===== config.mk =====
export PLATFORM = ihp-sg13g2
export DESIGN_NAME = hazard_detection_unit
export DESIGN_NICKNAME = d
export VERILOG_FILES = /design/src/rtl/hazard_detection_unit.sv
export SDC_FILE = /design/constraint.sdc
export NUM_CORES = 1
export LEC_CHECK = 0
export ABC_AREA = 1
export BUFFER_PORTS_ARGS = -buffer_cell sg13g2_buf_2
export CAP_MARGIN = 5
export CORE_MARGIN = 17
export CORE_UTILIZATION = 50
export DETAILED_ROUTE_END_ITERATION = 6
export GPL_TIMING_DRIVEN = 0
export PLACE_DENSITY = 0.77
export SLEW_MARGIN = 10
export SYNTH_ARGS = -nofsm -noshare
export SYNTH_HDL_FRONTEND = slang
export SYNTH_SLANG_ARGS = --single-unit
export TNS_END_PERCENT = 30

===== constraint.sdc =====
create_clock -name clk -period 3 [get_ports clk]
set_input_delay 0 -clock clk [delete_from_list [all_inputs] [get_ports clk]]
set_output_delay 0 -clock clk [all_outputs]
set_load 0.03 [all_outputs]

===== src/rtl/hazard_detection_unit.sv =====
// Hazard detection unit: load-use interlock, taken-branch flush, multi-cycle
// mul/div occupancy of EX and data-memory wait freeze, plus a saturating
// stall-cycle counter.
module hazard_detection_unit #(
  parameter int MULDIV_LAT = 4,
  parameter int CNT_W      = 32
) (
  input  logic             clk,
  input  logic             rst,
  input  logic [4:0]       rs1_IF_ID,
  input  logic [4:0]       rs2_IF_ID,
  input  logic             use_rs1_IF_ID,
  input  logic             use_rs2_IF_ID,
  input  logic [4:0]       rd_ID_EX,
  input  logic             mem_read_ID_EX,
  input  logic             branch_taken_EX,
  input  logic             muldiv_EX,
  input  logic             mem_req_EX_MEM,
  input  logic             dmem_ready,
  input  logic             stall_clear,
  output logic             pc_write,
  output logic             if_id_write,
  output logic             id_ex_write,
  output logic             ex_mem_write,
  output logic             if_id_flush,
  output logic             id_ex_flush,
  output logic             ex_mem_flush,
  output logic             mem_wb_flush,
  output logic             muldiv_busy,
  output logic             muldiv_done,
  output logic [CNT_W-1:0] stall_cycles
);

  // Down-counter only needs to hold MULDIV_LAT-2; keep at least one bit.
  localparam int CW = (MULDIV_LAT > 2) ? $clog2(MULDIV_LAT) : 1;
  localparam logic [CW-1:0]    CNT_LOAD  = CW'(MULDIV_LAT - 2);
  localparam logic [CNT_W-1:0] STALL_MAX = '1;

  typedef enum logic {RUN, MULDIV} state_t;

  state_t           state_q, state_d;
  logic [CW-1:0]    cnt_q, cnt_d;
  logic [CNT_W-1:0] stall_q, stall_d;

  logic freeze;
  logic load_use;

  assign freeze   = mem_req_EX_MEM && !dmem_ready;
  assign load_use = mem_read_ID_EX && (rd_ID_EX != 5'd0) &&
                    ((use_rs1_IF_ID && (rs1_IF_ID == rd_ID_EX)) ||
                     (use_rs2_IF_ID && (rs2_IF_ID == rd_ID_EX)));

  // Prioritised pipeline control and next-state computation.
  always_comb begin
    // NOTE: every output and next-state value gets a default first, so no
    // path through the priority chain can leave a latch behind.
    pc_write     = 1'b1;
    if_id_write  = 1'b1;
    id_ex_write  = 1'b1;
    ex_mem_write = 1'b1;
    if_id_flush  = 1'b0;
    id_ex_flush  = 1'b0;
    ex_mem_flush = 1'b0;
    mem_wb_flush = 1'b0;
    muldiv_done  = 1'b0;
    state_d      = state_q;
    cnt_d        = cnt_q;

    if (rst) begin
      // Hold every stage while reset is applied; any mul/div is abandoned.
      pc_write     = 1'b0;
      if_id_write  = 1'b0;
      id_ex_write  = 1'b0;
      ex_mem_write = 1'b0;
      state_d      = RUN;
      cnt_d        = '0;
    end else if (freeze) begin
      // Whole pipeline waits on data memory; mul/div keeps counting down.
      pc_write     = 1'b0;
      if_id_write  = 1'b0;
      id_ex_write  = 1'b0;
      ex_mem_write = 1'b0;
      mem_wb_flush = 1'b1;
      if (state_q == MULDIV && cnt_q != '0) cnt_d = cnt_q - CW'(1);
    end else if (state_q == MULDIV) begin
      if (cnt_q != '0) begin
        pc_write     = 1'b0;
        if_id_write  = 1'b0;
        id_ex_write  = 1'b0;
        ex_mem_flush = 1'b1;
        cnt_d        = cnt_q - CW'(1);
      end else begin
        muldiv_done = 1'b1;
        state_d     = RUN;
      end
    end else if (branch_taken_EX) begin
      // Squash the two wrong-path instructions; PC loads the target.
      if_id_flush = 1'b1;
      id_ex_flush = 1'b1;
    end else if (muldiv_EX) begin
      pc_write     = 1'b0;
      if_id_write  = 1'b0;
      id_ex_write  = 1'b0;
      ex_mem_flush = 1'b1;
      state_d      = MULDIV;
      cnt_d        = CNT_LOAD;
    end else if (load_use) begin
      // One bubble; next cycle the load is in MEM and forwarding covers it.
      pc_write    = 1'b0;
      if_id_write = 1'b0;
      id_ex_flush = 1'b1;
    end
  end

  // Saturating stall counter; clear wins over increment.
  always_comb begin
    stall_d = stall_q;
    if (stall_clear)                           stall_d = '0;
    else if (!pc_write && stall_q != STALL_MAX) stall_d = stall_q + CNT_W'(1);
  end

  // State registers with synchronous active-high reset.
  always_ff @(posedge clk) begin
    // NOTE: sequential state uses non-blocking assignments so all flops
    // update together from values sampled at the same edge.
    if (rst) begin
      state_q <= RUN;
      cnt_q   <= '0;
      stall_q <= '0;
    end else begin
      state_q <= state_d;
      cnt_q   <= cnt_d;
      stall_q <= stall_d;
    end
  end

  assign muldiv_busy  = (state_q == MULDIV);
  assign stall_cycles = stall_q;

endmodule


==> impl_metrics.json, run 1 <==
{
  "ys_ff_latch": 35,
  "syn2layout_area_growth_pct": 30.1,
  "start_util_pct": 52.1,
  "grt_pass1_wl_um": 13500,
  "ff2ff_path_depth": 19,
  "via_per_inst": 5.03,
  "power_density_nw_per_um2": 182,
  "synthMuxAreaShare_pct": 0,
  "stdcell_area_um2": 5290,
  "tap-cell-count": 0,
  "seq_power_share_pct": 66.3,
  "synth_top_area_cell": "dfrbpq_1",
  "netlist.area_leader.share_pct": 42.1,
  "path_class": "reg -> reg",
  "final_common_cell": "buf_2",
  "hold_class": "in -> reg",
  "worst_setup_path_start_kind": "register",
  "fanout_violations": 0,
  "r2r_start": "stall_cycles[0]",
  "clk_pin_slew_ns": 0.04,
  "multiInputGateArea_um2": 2010,
  "cts_buffer_depth": 2,
  "cts-buffers-inserted": 9,
  "layout_common_cells": "buf_2, nand2_1, inv_1, dfrbpq_1, tiehi",
  "cts.sinks": 35,
  "comb_power_share_pct": 10.2,
  "cts_tree": "built",
  "worstMarginPinSlew_ns": 0.261,
  "seqCellArea_um2": 1710,
  "layout-drive-gt1-share_pct": 24.4,
  "die_y_um": 124,
  "synthDistinctLibCells": 26,
  "avgSynthCellArea_um2": 13.7,
  "pwr-share-clk_pct": 23.5,
  "drt-wirelength-per-cell_um": 19.9,
  "antenna_cells": 0,
  "core_area_um2": 7800,
  "grt_usage_pct": 7.93,
  "synthSimpleGateAreaFrac_pct": 33.4,
  "synth_xor_area_share_pct": 6.42,
  "crit_start": "stall_cycles[0]",
  "cts-root-buf": "buf_4",
  "grt_start_max_net_pins": 9,
  "finalSetupViolCount": 0,
  "max_freq_mhz": 360,
  "synth_comb_area_leader": "simple AND/OR/NAND/NOR gates",
  "setup-tns-final_ns": 0,
  "num_vias": 2201,
  "die_area_um2": 15400,
  "arrival_ns": 2.86,
  "buffer_ports.inserted": 66,
  "rsz0062_at_grt": "no",
  "drtAntennaViolNets": 0,
  "drc_errors": 0,
  "row_count": 23,
  "die_w_um": 124,
  "critPathCaptureType": "register",
  "switching_share_pct": 18.3,
  "slew_headroom_pct": 89.6,
  "leakagePower_uw": 0.178,
  "p_sw_uw": 177,
  "endpoint": "stall_cycles[25]",
  "htree_num_levels": 3,
  "utilization_pct": 67.8,
  "gp_congestion": 0.500,
  "syn_inst": 297,
  "reg2reg_to": "stall_cycles[25]",
  "peakVddDrop_v": 0.00199,
  "yosysSeqAreaShare_pct": 42.1,
  "reg2reg_slack_ns": 0.23,
  "synth.area.top_cells": "dfrbpq_1, nand2_1, nand3_1",
  "finClkSkew_ns": 0.00385,
  "outcome": "finished clean",
  "n_fill_cell": 421,
  "path_max_fanout": 8,
  "wl_um": 8720,
  "synth_compound_area_share_pct": 9.68,
  "grt.overflow.total": 0,
  "place_area_um2": 5000,
  "post-route-min-period_ns": 2.77,
  "p_int_uw": 786,
  "maxSlewViolCount": 0,
  "grt_antenna_before_repair": 0,
  "dp_hpwl_um": 6960,
  "p_total_uw": 963,
  "ioPinCount": 67,
  "insertion_delay_ns": 0.22,
  "timing.final.hold_violations": 0,
  "fin_crit_sh_pct": 92.5,
  "cp_data_required_time_ns": 3.09,
  "fin_hold_ws_ns": 0.0321,
  "grt_pass1_vias": 2187,
  "cap_violations": 0,
  "netlist_area_um2": 4070,
  "firstDrtPassIters": 4,
  "finalNetCount": 460,
  "ys_warn_count": 1,
  "drt_first_iter_violations": 119
}
==> cells in the mapped netlist (all sizes together) <==
cell / count
nand2: 56
inv: 39
dfrbpq: 35
nand3: 30
a21oi: 28
nor2: 26
nor2b: 15
buf: 12
xnor2: 12
nor3: 11
o21ai: 9
nand4: 7
xor2: 6
nor4: 3
and2: 2
and3: 2
a221oi: 1
nand2b: 1
nand3b: 1
tiehi: 1
==> timing repair <==
| action | CTS | global route |
|---|---|---|
| endpoints found under the setup margin | 8 | 17 |
| resized for setup | 2 | 3 |
| hold buffers | 1 | 0 |
| setup buffers | 2 | 12 |
| pin swaps | 2 | 8 |
| endpoints found under the hold margin | 3 | 0 |
==> critical path, cell delays in order (launching register included) <==
cell      delay (ns)
dfrbpq_1        0.21
nand2_2         0.08
nor3_2          0.12
nand4_1         0.21
nor3_2          0.17
nand4_1         0.16
nor3_2          0.16
nand4_1         0.19
nor3_2          0.13
nand4_1         0.20
nor3_2          0.15
nand4_1         0.12
buf_4           0.10
buf_2           0.12
nand2_2         0.06
buf_4           0.13
buf_8           0.09
buf_4           0.12
nand2_2         0.06
a21oi_2         0.07
==> flip-flops by register name (all words and copies together), names as in the netlist <==
register      flops
cnt_q             2
muldiv_busy       1
stall_cycles     32
==> how the worst min path moves through the flow <==
stage | startpoint | to | depth (start not counted)
6_report | stall_clear | stall_cycles[8] | 4
4_1_cts | stall_clear | stall_cycles[8] | 4
2_1_floorplan | rst | cnt_q[0] | 1
3_3_place_gp | rst | cnt_q[0] | 2
5_1_grt | stall_clear | stall_cycles[8] | 4
3_5_place_dp | rst | cnt_q[0] | 2
==> cell families (layout without fill, tap and decap cells) <==
kind of cell	count (synthesis)	in the layout
and+or+nand+nor	154	154
buffers and inverters	51	158
AOI/OAI and AO/OA	38	38
DFF	35	35
xor gates and xnor gates	18	18
other	1	35
==> power groups by stage <==
| stage | sequential, uW | clock [uW] | combinational (uW) |
|---|---|---|---|
| final | 638 | 227 | 98.2 |
| after global routing | 638 | 258 | 108 |
| after CTS | 638 | 233 | 96.6 |
| after detailed placement | 646 | 0 | 94.9 |
| after global placement | 646 | 0 | 88.2 |
| after floorplan | 648 | 0 | 53.1 |
==> area by class of cell <==
type | count | area share [%]
Buffer | 12 | 2.30
Clock buffer | 9 | 2.47
Clock inverter | 5 | 0.514
Inverter | 39 | 4.01
Multi-Input combinational cell | 210 | 38.0
Sequential cell | 35 | 32.4
Tie cell | 35 | 4.80
Timing Repair Buffer | 93 | 15.5
==> metal layers <==
metal	vias up	share of wire (%)	routed length [um]	track usage [%]
Metal5	-	0	0	0
Metal4	0	1.8	157	0.123
Metal1	1239	-	-	-
Metal3	33	40	3500	11.6
Metal2	929	58	5060	21.2
==> metrics by stage <==
stage / worst slack (ns) / cells
detailed placement: -0.189 / 409
global placement: 0.418 / 397
finish: 0.226 / 438
CTS: 0.0548 / 426
global route: 0.0160 / 438
floorplan: 0.660 / 331
Note: power is estimated with default switching activity, not from simulation.
==> run 2: changes to the inputs <==
--- a/config.mk
+++ b/config.mk
@@ -9,10 +9,11 @@
 export BUFFER_PORTS_ARGS = -buffer_cell sg13g2_buf_2
 export CAP_MARGIN = 5
 export CORE_MARGIN = 17
-export CORE_UTILIZATION = 50
+export CORE_UTILIZATION = 49
 export DETAILED_ROUTE_END_ITERATION = 6
 export GPL_TIMING_DRIVEN = 0
-export PLACE_DENSITY = 0.77
+export PLACE_DENSITY = 0.78
+export SETUP_SLACK_MARGIN = 0.5
 export SLEW_MARGIN = 10
 export SYNTH_ARGS = -nofsm -noshare
 export SYNTH_HDL_FRONTEND = slang
==> constraint.sdc (replaced) <==
create_clock -name clk -period 2.2 [get_ports clk]
set_input_delay 0 -clock clk [delete_from_list [all_inputs] [get_ports clk]]
set_output_delay 0 -clock clk [all_outputs]
set_load 0.03 [all_outputs]
==> impl_metrics.json, run 2 (same netlist as run 1, synthesis figures left out) <==
{
  "tap-cell-count": 0,
  "worstMarginPinSlew_ns": 0.284,
  "crit_start": "stall_cycles[1]",
  "utilization_pct": 76.8,
  "endpoint": "stall_cycles[13]",
  "hold_class": "in -> reg",
  "wl_metal2_um": 6020,
  "maxSlewViolCount": 0,
  "gp_congestion": 0.507,
  "layout_common_cells": "buf_1, buf_2, nand2_1, inv_1, tiehi",
  "finClkSkew_ns": 0.0118,
  "place_area_um2": 5010,
  "cpPeakStageDelay_ns": 0.20,
  "cts_tree": "built",
  "cap_violations": 0,
  "die_w_um": 125,
  "violations": "setup timing",
  "grt_start_max_net_pins": 9,
  "wl_um": 11100,
  "grt_pass1_wl_um": 17100,
  "drt_first_iter_violations": 180,
  "core_area_um2": 7890,
  "htree_num_levels": 3,
  "drt-wirelength-per-cell_um": 22.1,
  "finalSetupViolCount": 32,
  "via_per_inst": 5.40,
  "largest_register_ff_count": 32,
  "cts-buffers-inserted": 9,
  "buffer_ports.inserted": 66,
  "row_count": 23,
  "rsz0062_at_grt": "yes",
  "setup_ws_ns": -0.827,
  "leakagePower_uw": 0.156,
  "stdcell_area_um2": 6060,
  "start_util_pct": 51.6,
  "outcome": "complete, but fails checks",
  "path_common_cell": "buf_1",
  "cts-root-buf": "buf_4",
  "critPathCaptureType": "register",
  "syn2layout_area_growth_pct": 48.9,
  "timing.final.hold_violations": 0,
  "reg2reg_slack_ns": -0.83,
  "post-route-min-period_ns": 3.03,
  "wl_metal3_um": 4260,
  "r2r_start": "stall_cycles[1]",
  "drtAntennaViolNets": 0,
  "drc_errors": 0,
  "fin_crit_sh_pct": 138,
  "reg2reg_to": "stall_cycles[13]",
  "grt.overflow.total": 0,
  "firstDrtPassIters": 4,
  "setup-tns-final_ns": -15.64,
  "path_class": "reg -> reg",
  "worst_setup_path_start_kind": "register",
  "arrival_ns": 3.13,
  "die_y_um": 125,
  "fanout_violations": 0,
  "power_density_nw_per_um2": 227,
  "wl_metal4_um": 867,
  "grt_antenna_before_repair": 0,
  "cts.sinks": 35,
  "insertion_delay_ns": 0.24,
  "finalNetCount": 525,
  "cp_data_required_time_ns": 2.31,
  "path_max_fanout": 3,
  "cts_buffer_depth": 2,
  "peakVddDrop_v": 0.00249,
  "dp_hpwl_um": 7030,
  "ioPinCount": 67,
  "antenna_cells": 0,
  "grt_usage_pct": 9.88,
  "slew_headroom_pct": 88.7,
  "pre_cts_ws_ns": -1.04,
  "crit_slowest_cell": "dfrbpq_2",
  "grt_pass1_vias": 2629,
  "layout-drive-gt1-share_pct": 25.7,
  "final_common_cell": "buf_1",
  "ff2ff_path_depth": 34,
  "die_area_um2": 15700,
  "max_freq_mhz": 330,
  "num_vias": 2726,
  "clk_pin_slew_ns": 0.05
}
[run 2: how the worst min path moves through the flow]
stage / cells after the start / slack (ns) / startpoint / end
global placement: 2 / 0.18 / rst / cnt_q[0]
floorplan: 1 / 0.05 / rst / cnt_q[0]
finish: 4 / 0.009 / stall_clear / stall_cycles[9]
CTS: 4 / 0.007 / stall_clear / stall_cycles[9]
global route: 4 / 0.03 / stall_clear / stall_cycles[9]
detailed placement: 2 / 0.18 / rst / cnt_q[0]
[run 2: layout make-up]
type	instances	area, um2
inverter	39	214
tie	35	254
fill	338	1830
clock inverter	5	27.2
timing repair buffer	158	1480
clock buffer	11	145
multi-input combinational	210	2040
sequential	35	1720
buffer	12	180
[run 2: where the power goes]
part | switching, uW | internal [uW] | total [uW]
logic | 93.7 | 69.4 | 163
registers | 3.83 | 866 | 870
clock network | 175 | 167 | 342
[run 2: routing by layer]
layer	vias up	GRT usage, %	share of wire (%)
Metal1	1373	-	-
Metal5	-	0	0
Metal2	1220	27.6	54
Metal4	0	0.758	7.8
Metal3	133	13.2	38
[run 2: what timing repair did]
action                     CTS  global route
setup buffers               73             6
resized for setup           38             2
pin swaps                   20            13
setup endpoints to repair   32            32
hold endpoints to repair     3             0
hold buffers                 1             0
[run 2: stage by stage]
step | std cells | power (uW) | hold slack (ns)
6_report | 505 | 1380 | 0.00865
5_1_grt | 505 | 1420 | 0.0273
4_1_cts | 499 | 1370 | 0.00742
3_5_place_dp | 409 | 1010 | 0.179
3_3_place_gp | 397 | 1000 | 0.183
2_1_floorplan | 331 | 957 | 0.0527
[run 2: worst max-delay path, delay by kind of cell (launching register included)]
kind / cells / cell delay, ns
AOI/OAI and AO/OA: 1 / 0.11
xor gates and xnor gates: 1 / 0.10
and+or+nand+nor: 7 / 0.78
DFF: 1 / 0.20
buffers and inverters: 25 / 1.73
==> run 3: changes to the inputs <==
--- a/config.mk
+++ b/config.mk
@@ -14,6 +14,7 @@
 export GPL_TIMING_DRIVEN = 0
 export PLACE_DENSITY = 0.78
 export SETUP_SLACK_MARGIN = 0.5
+export SKIP_CTS_REPAIR_TIMING = 1
 export SLEW_MARGIN = 10
 export SYNTH_ARGS = -nofsm -noshare
 export SYNTH_HDL_FRONTEND = slang
==> constraint.sdc (replaced) <==
create_clock -name clk -period 2.2 [get_ports clk]
set_input_delay 0 -clock clk [delete_from_list [all_inputs] [get_ports clk]]
set_output_delay 0 -clock clk [all_outputs]
set_load 0.01 [all_outputs]
==> impl_metrics.json, run 3 (same netlist as run 1, synthesis figures left out) <==
{
  "row_count": 23,
  "worstSetupPathDepth": 20,
  "grtUsagemetal4_pct": 0.0910,
  "whs_path_depth": 4,
  "start_util_pct": 51.6,
  "path_class": "reg -> reg",
  "finClkSkew_ns": 0.00468,
  "die_area_um2": 15700,
  "n_fill_cell": 413,
  "grt_util_metal2_pct": 22.5,
  "cts-root-buf": "buf_4",
  "peakVddDrop_v": 0.00472,
  "slew_headroom_pct": 90.2,
  "grt_pass1_wl_um": 14100,
  "place_area_um2": 5010,
  "finalSetupViolCount": 32,
  "drc_errors": 0,
  "layout-drive-gt1-share_pct": 28.0,
  "leakagePower_uw": 0.169,
  "fin_hold_ws_ns": 0.0111,
  "tap-cell-count": 0,
  "antenna_cells": 0,
  "insertion_delay_ns": 0.24,
  "fin_crit_sh_pct": 124,
  "grt_pass1_vias": 2216,
  "arrival_ns": 2.84,
  "critPathBufInv": 6,
  "grt_usage_pct": 8.18,
  "post-route-min-period_ns": 2.73,
  "layout_common_cells": "buf_2, inv_1, nand2_1, buf_1, tiehi",
  "clk_pin_slew_ns": 0.04,
  "p_total_uw": 1340,
  "core_area_um2": 7890,
  "wl_um": 9430,
  "hold_class": "in -> reg",
  "rsz0062_at_grt": "yes",
  "max_freq_mhz": 366,
  "ff2ff_path_depth": 20,
  "die_w_um": 125,
  "power_density_nw_per_um2": 239,
  "htree_num_levels": 3,
  "firstDrtPassIters": 4,
  "num_vias": 2284,
  "cts_tree": "built",
  "violations": "setup timing",
  "ioPinCount": 67,
  "largest_register_ff_count": 32,
  "grt.overflow.total": 0,
  "drt-wirelength-per-cell_um": 21.0,
  "dp_hpwl_um": 7200,
  "cpPeakStageDelay_ns": 0.22,
  "cts.sinks": 35,
  "final_common_cell": "buf_2",
  "worst_setup_path_start_kind": "register",
  "path_max_fanout": 8,
  "gp_congestion": 0.509,
  "outcome": "complete, but fails checks",
  "grt_start_max_net_pins": 9,
  "drt_first_iter_violations": 137,
  "stdcell_area_um2": 5590,
  "timing.final.hold_violations": 0,
  "worstMarginPinSlew_ns": 0.247,
  "top_usage_layer": "Metal2",
  "metal3_usage_pct": 11.6,
  "cts_buffer_depth": 2,
  "syn2layout_area_growth_pct": 37.4,
  "grt_antenna_before_repair": 0,
  "cap_violations": 0,
  "crit_slowest_cell": "nand4_1",
  "finalNetCount": 472,
  "critPathCaptureType": "register",
  "fanout_violations": 0,
  "die_y_um": 125,
  "via_per_inst": 5.08,
  "setup_ws_ns": -0.532,
  "cp_data_required_time_ns": 2.31,
  "critPathTopFamily": "simple AND/OR/NAND/NOR gates",
  "crit_chain": "nand2_2, nor3_2, nand4_1, nor3_2, nand4_1, nor3_2, nand4_1, buf_2, nor3_2, nand4_1, nor3_2, nand4_1, buf_4, buf_8, nand2_2, buf_8, buf_16, buf_16, nand2_2, a21oi_2",
  "maxSlewViolCount": 0,
  "cts-buffers-inserted": 9,
  "setup-tns-final_ns": -14.41,
  "buffer_ports.inserted": 66,
  "drtAntennaViolNets": 0,
  "utilization_pct": 70.9
}
-- run 3: final timing paths --
kind	startpoint	endpoint	slack [ns]
worst max-delay path	stall_cycles[0]	stall_cycles[17]	-0.53
worst min-delay path	rst	muldiv_busy	0.01
worst max register to register	stall_cycles[0]	stall_cycles[17]	-0.53
worst min register to register	stall_cycles[18]	stall_cycles[18]	0.31
-- run 3: worst min-delay path, delay by kind of cell --
kind                   cells  cell delay, ns
AO/OA/AOI/OAI              1            0.04
AND/OR/NAND/NOR            2            0.09
buffers and inverters      1            0.08
-- run 3: through the flow --
| step | instances | worst slack (ns) |
|---|---|---|
| 3_5_place_dp | 409 | -1.01 |
| 6_report | 450 | -0.532 |
| 5_1_grt | 450 | -0.725 |
| 3_3_place_gp | 397 | -0.393 |
| 4_1_cts | 423 | -1.02 |
| 2_1_floorplan | 331 | -0.0228 |
-- run 3: layer usage --
layer | vias to the layer above | wire length, um
Metal1 | 1254 | -
Metal4 | 2 | 397
Metal3 | 56 | 3620
Metal5 | - | 12
Metal2 | 972 | 5400
-- run 3: power breakdown --
part / internal (uW) / switching, uW / total [uW]
registers: 867 / 4.16 / 871
clock network: 156 / 161 / 318
logic: 67.1 / 80.4 / 148
-- run 3: cell type report --
type	count	area (um2)	area share (%)
plain buffers	12	158	2.82
clock buffers	9	131	2.34
clock inverters	5	27.2	0.487
inverters	39	214	3.83
multi-input cells	210	2060	36.8
flip-flops and latches	35	1720	30.8
tie cells	35	254	4.54
repair buffers	105	1030	18.4
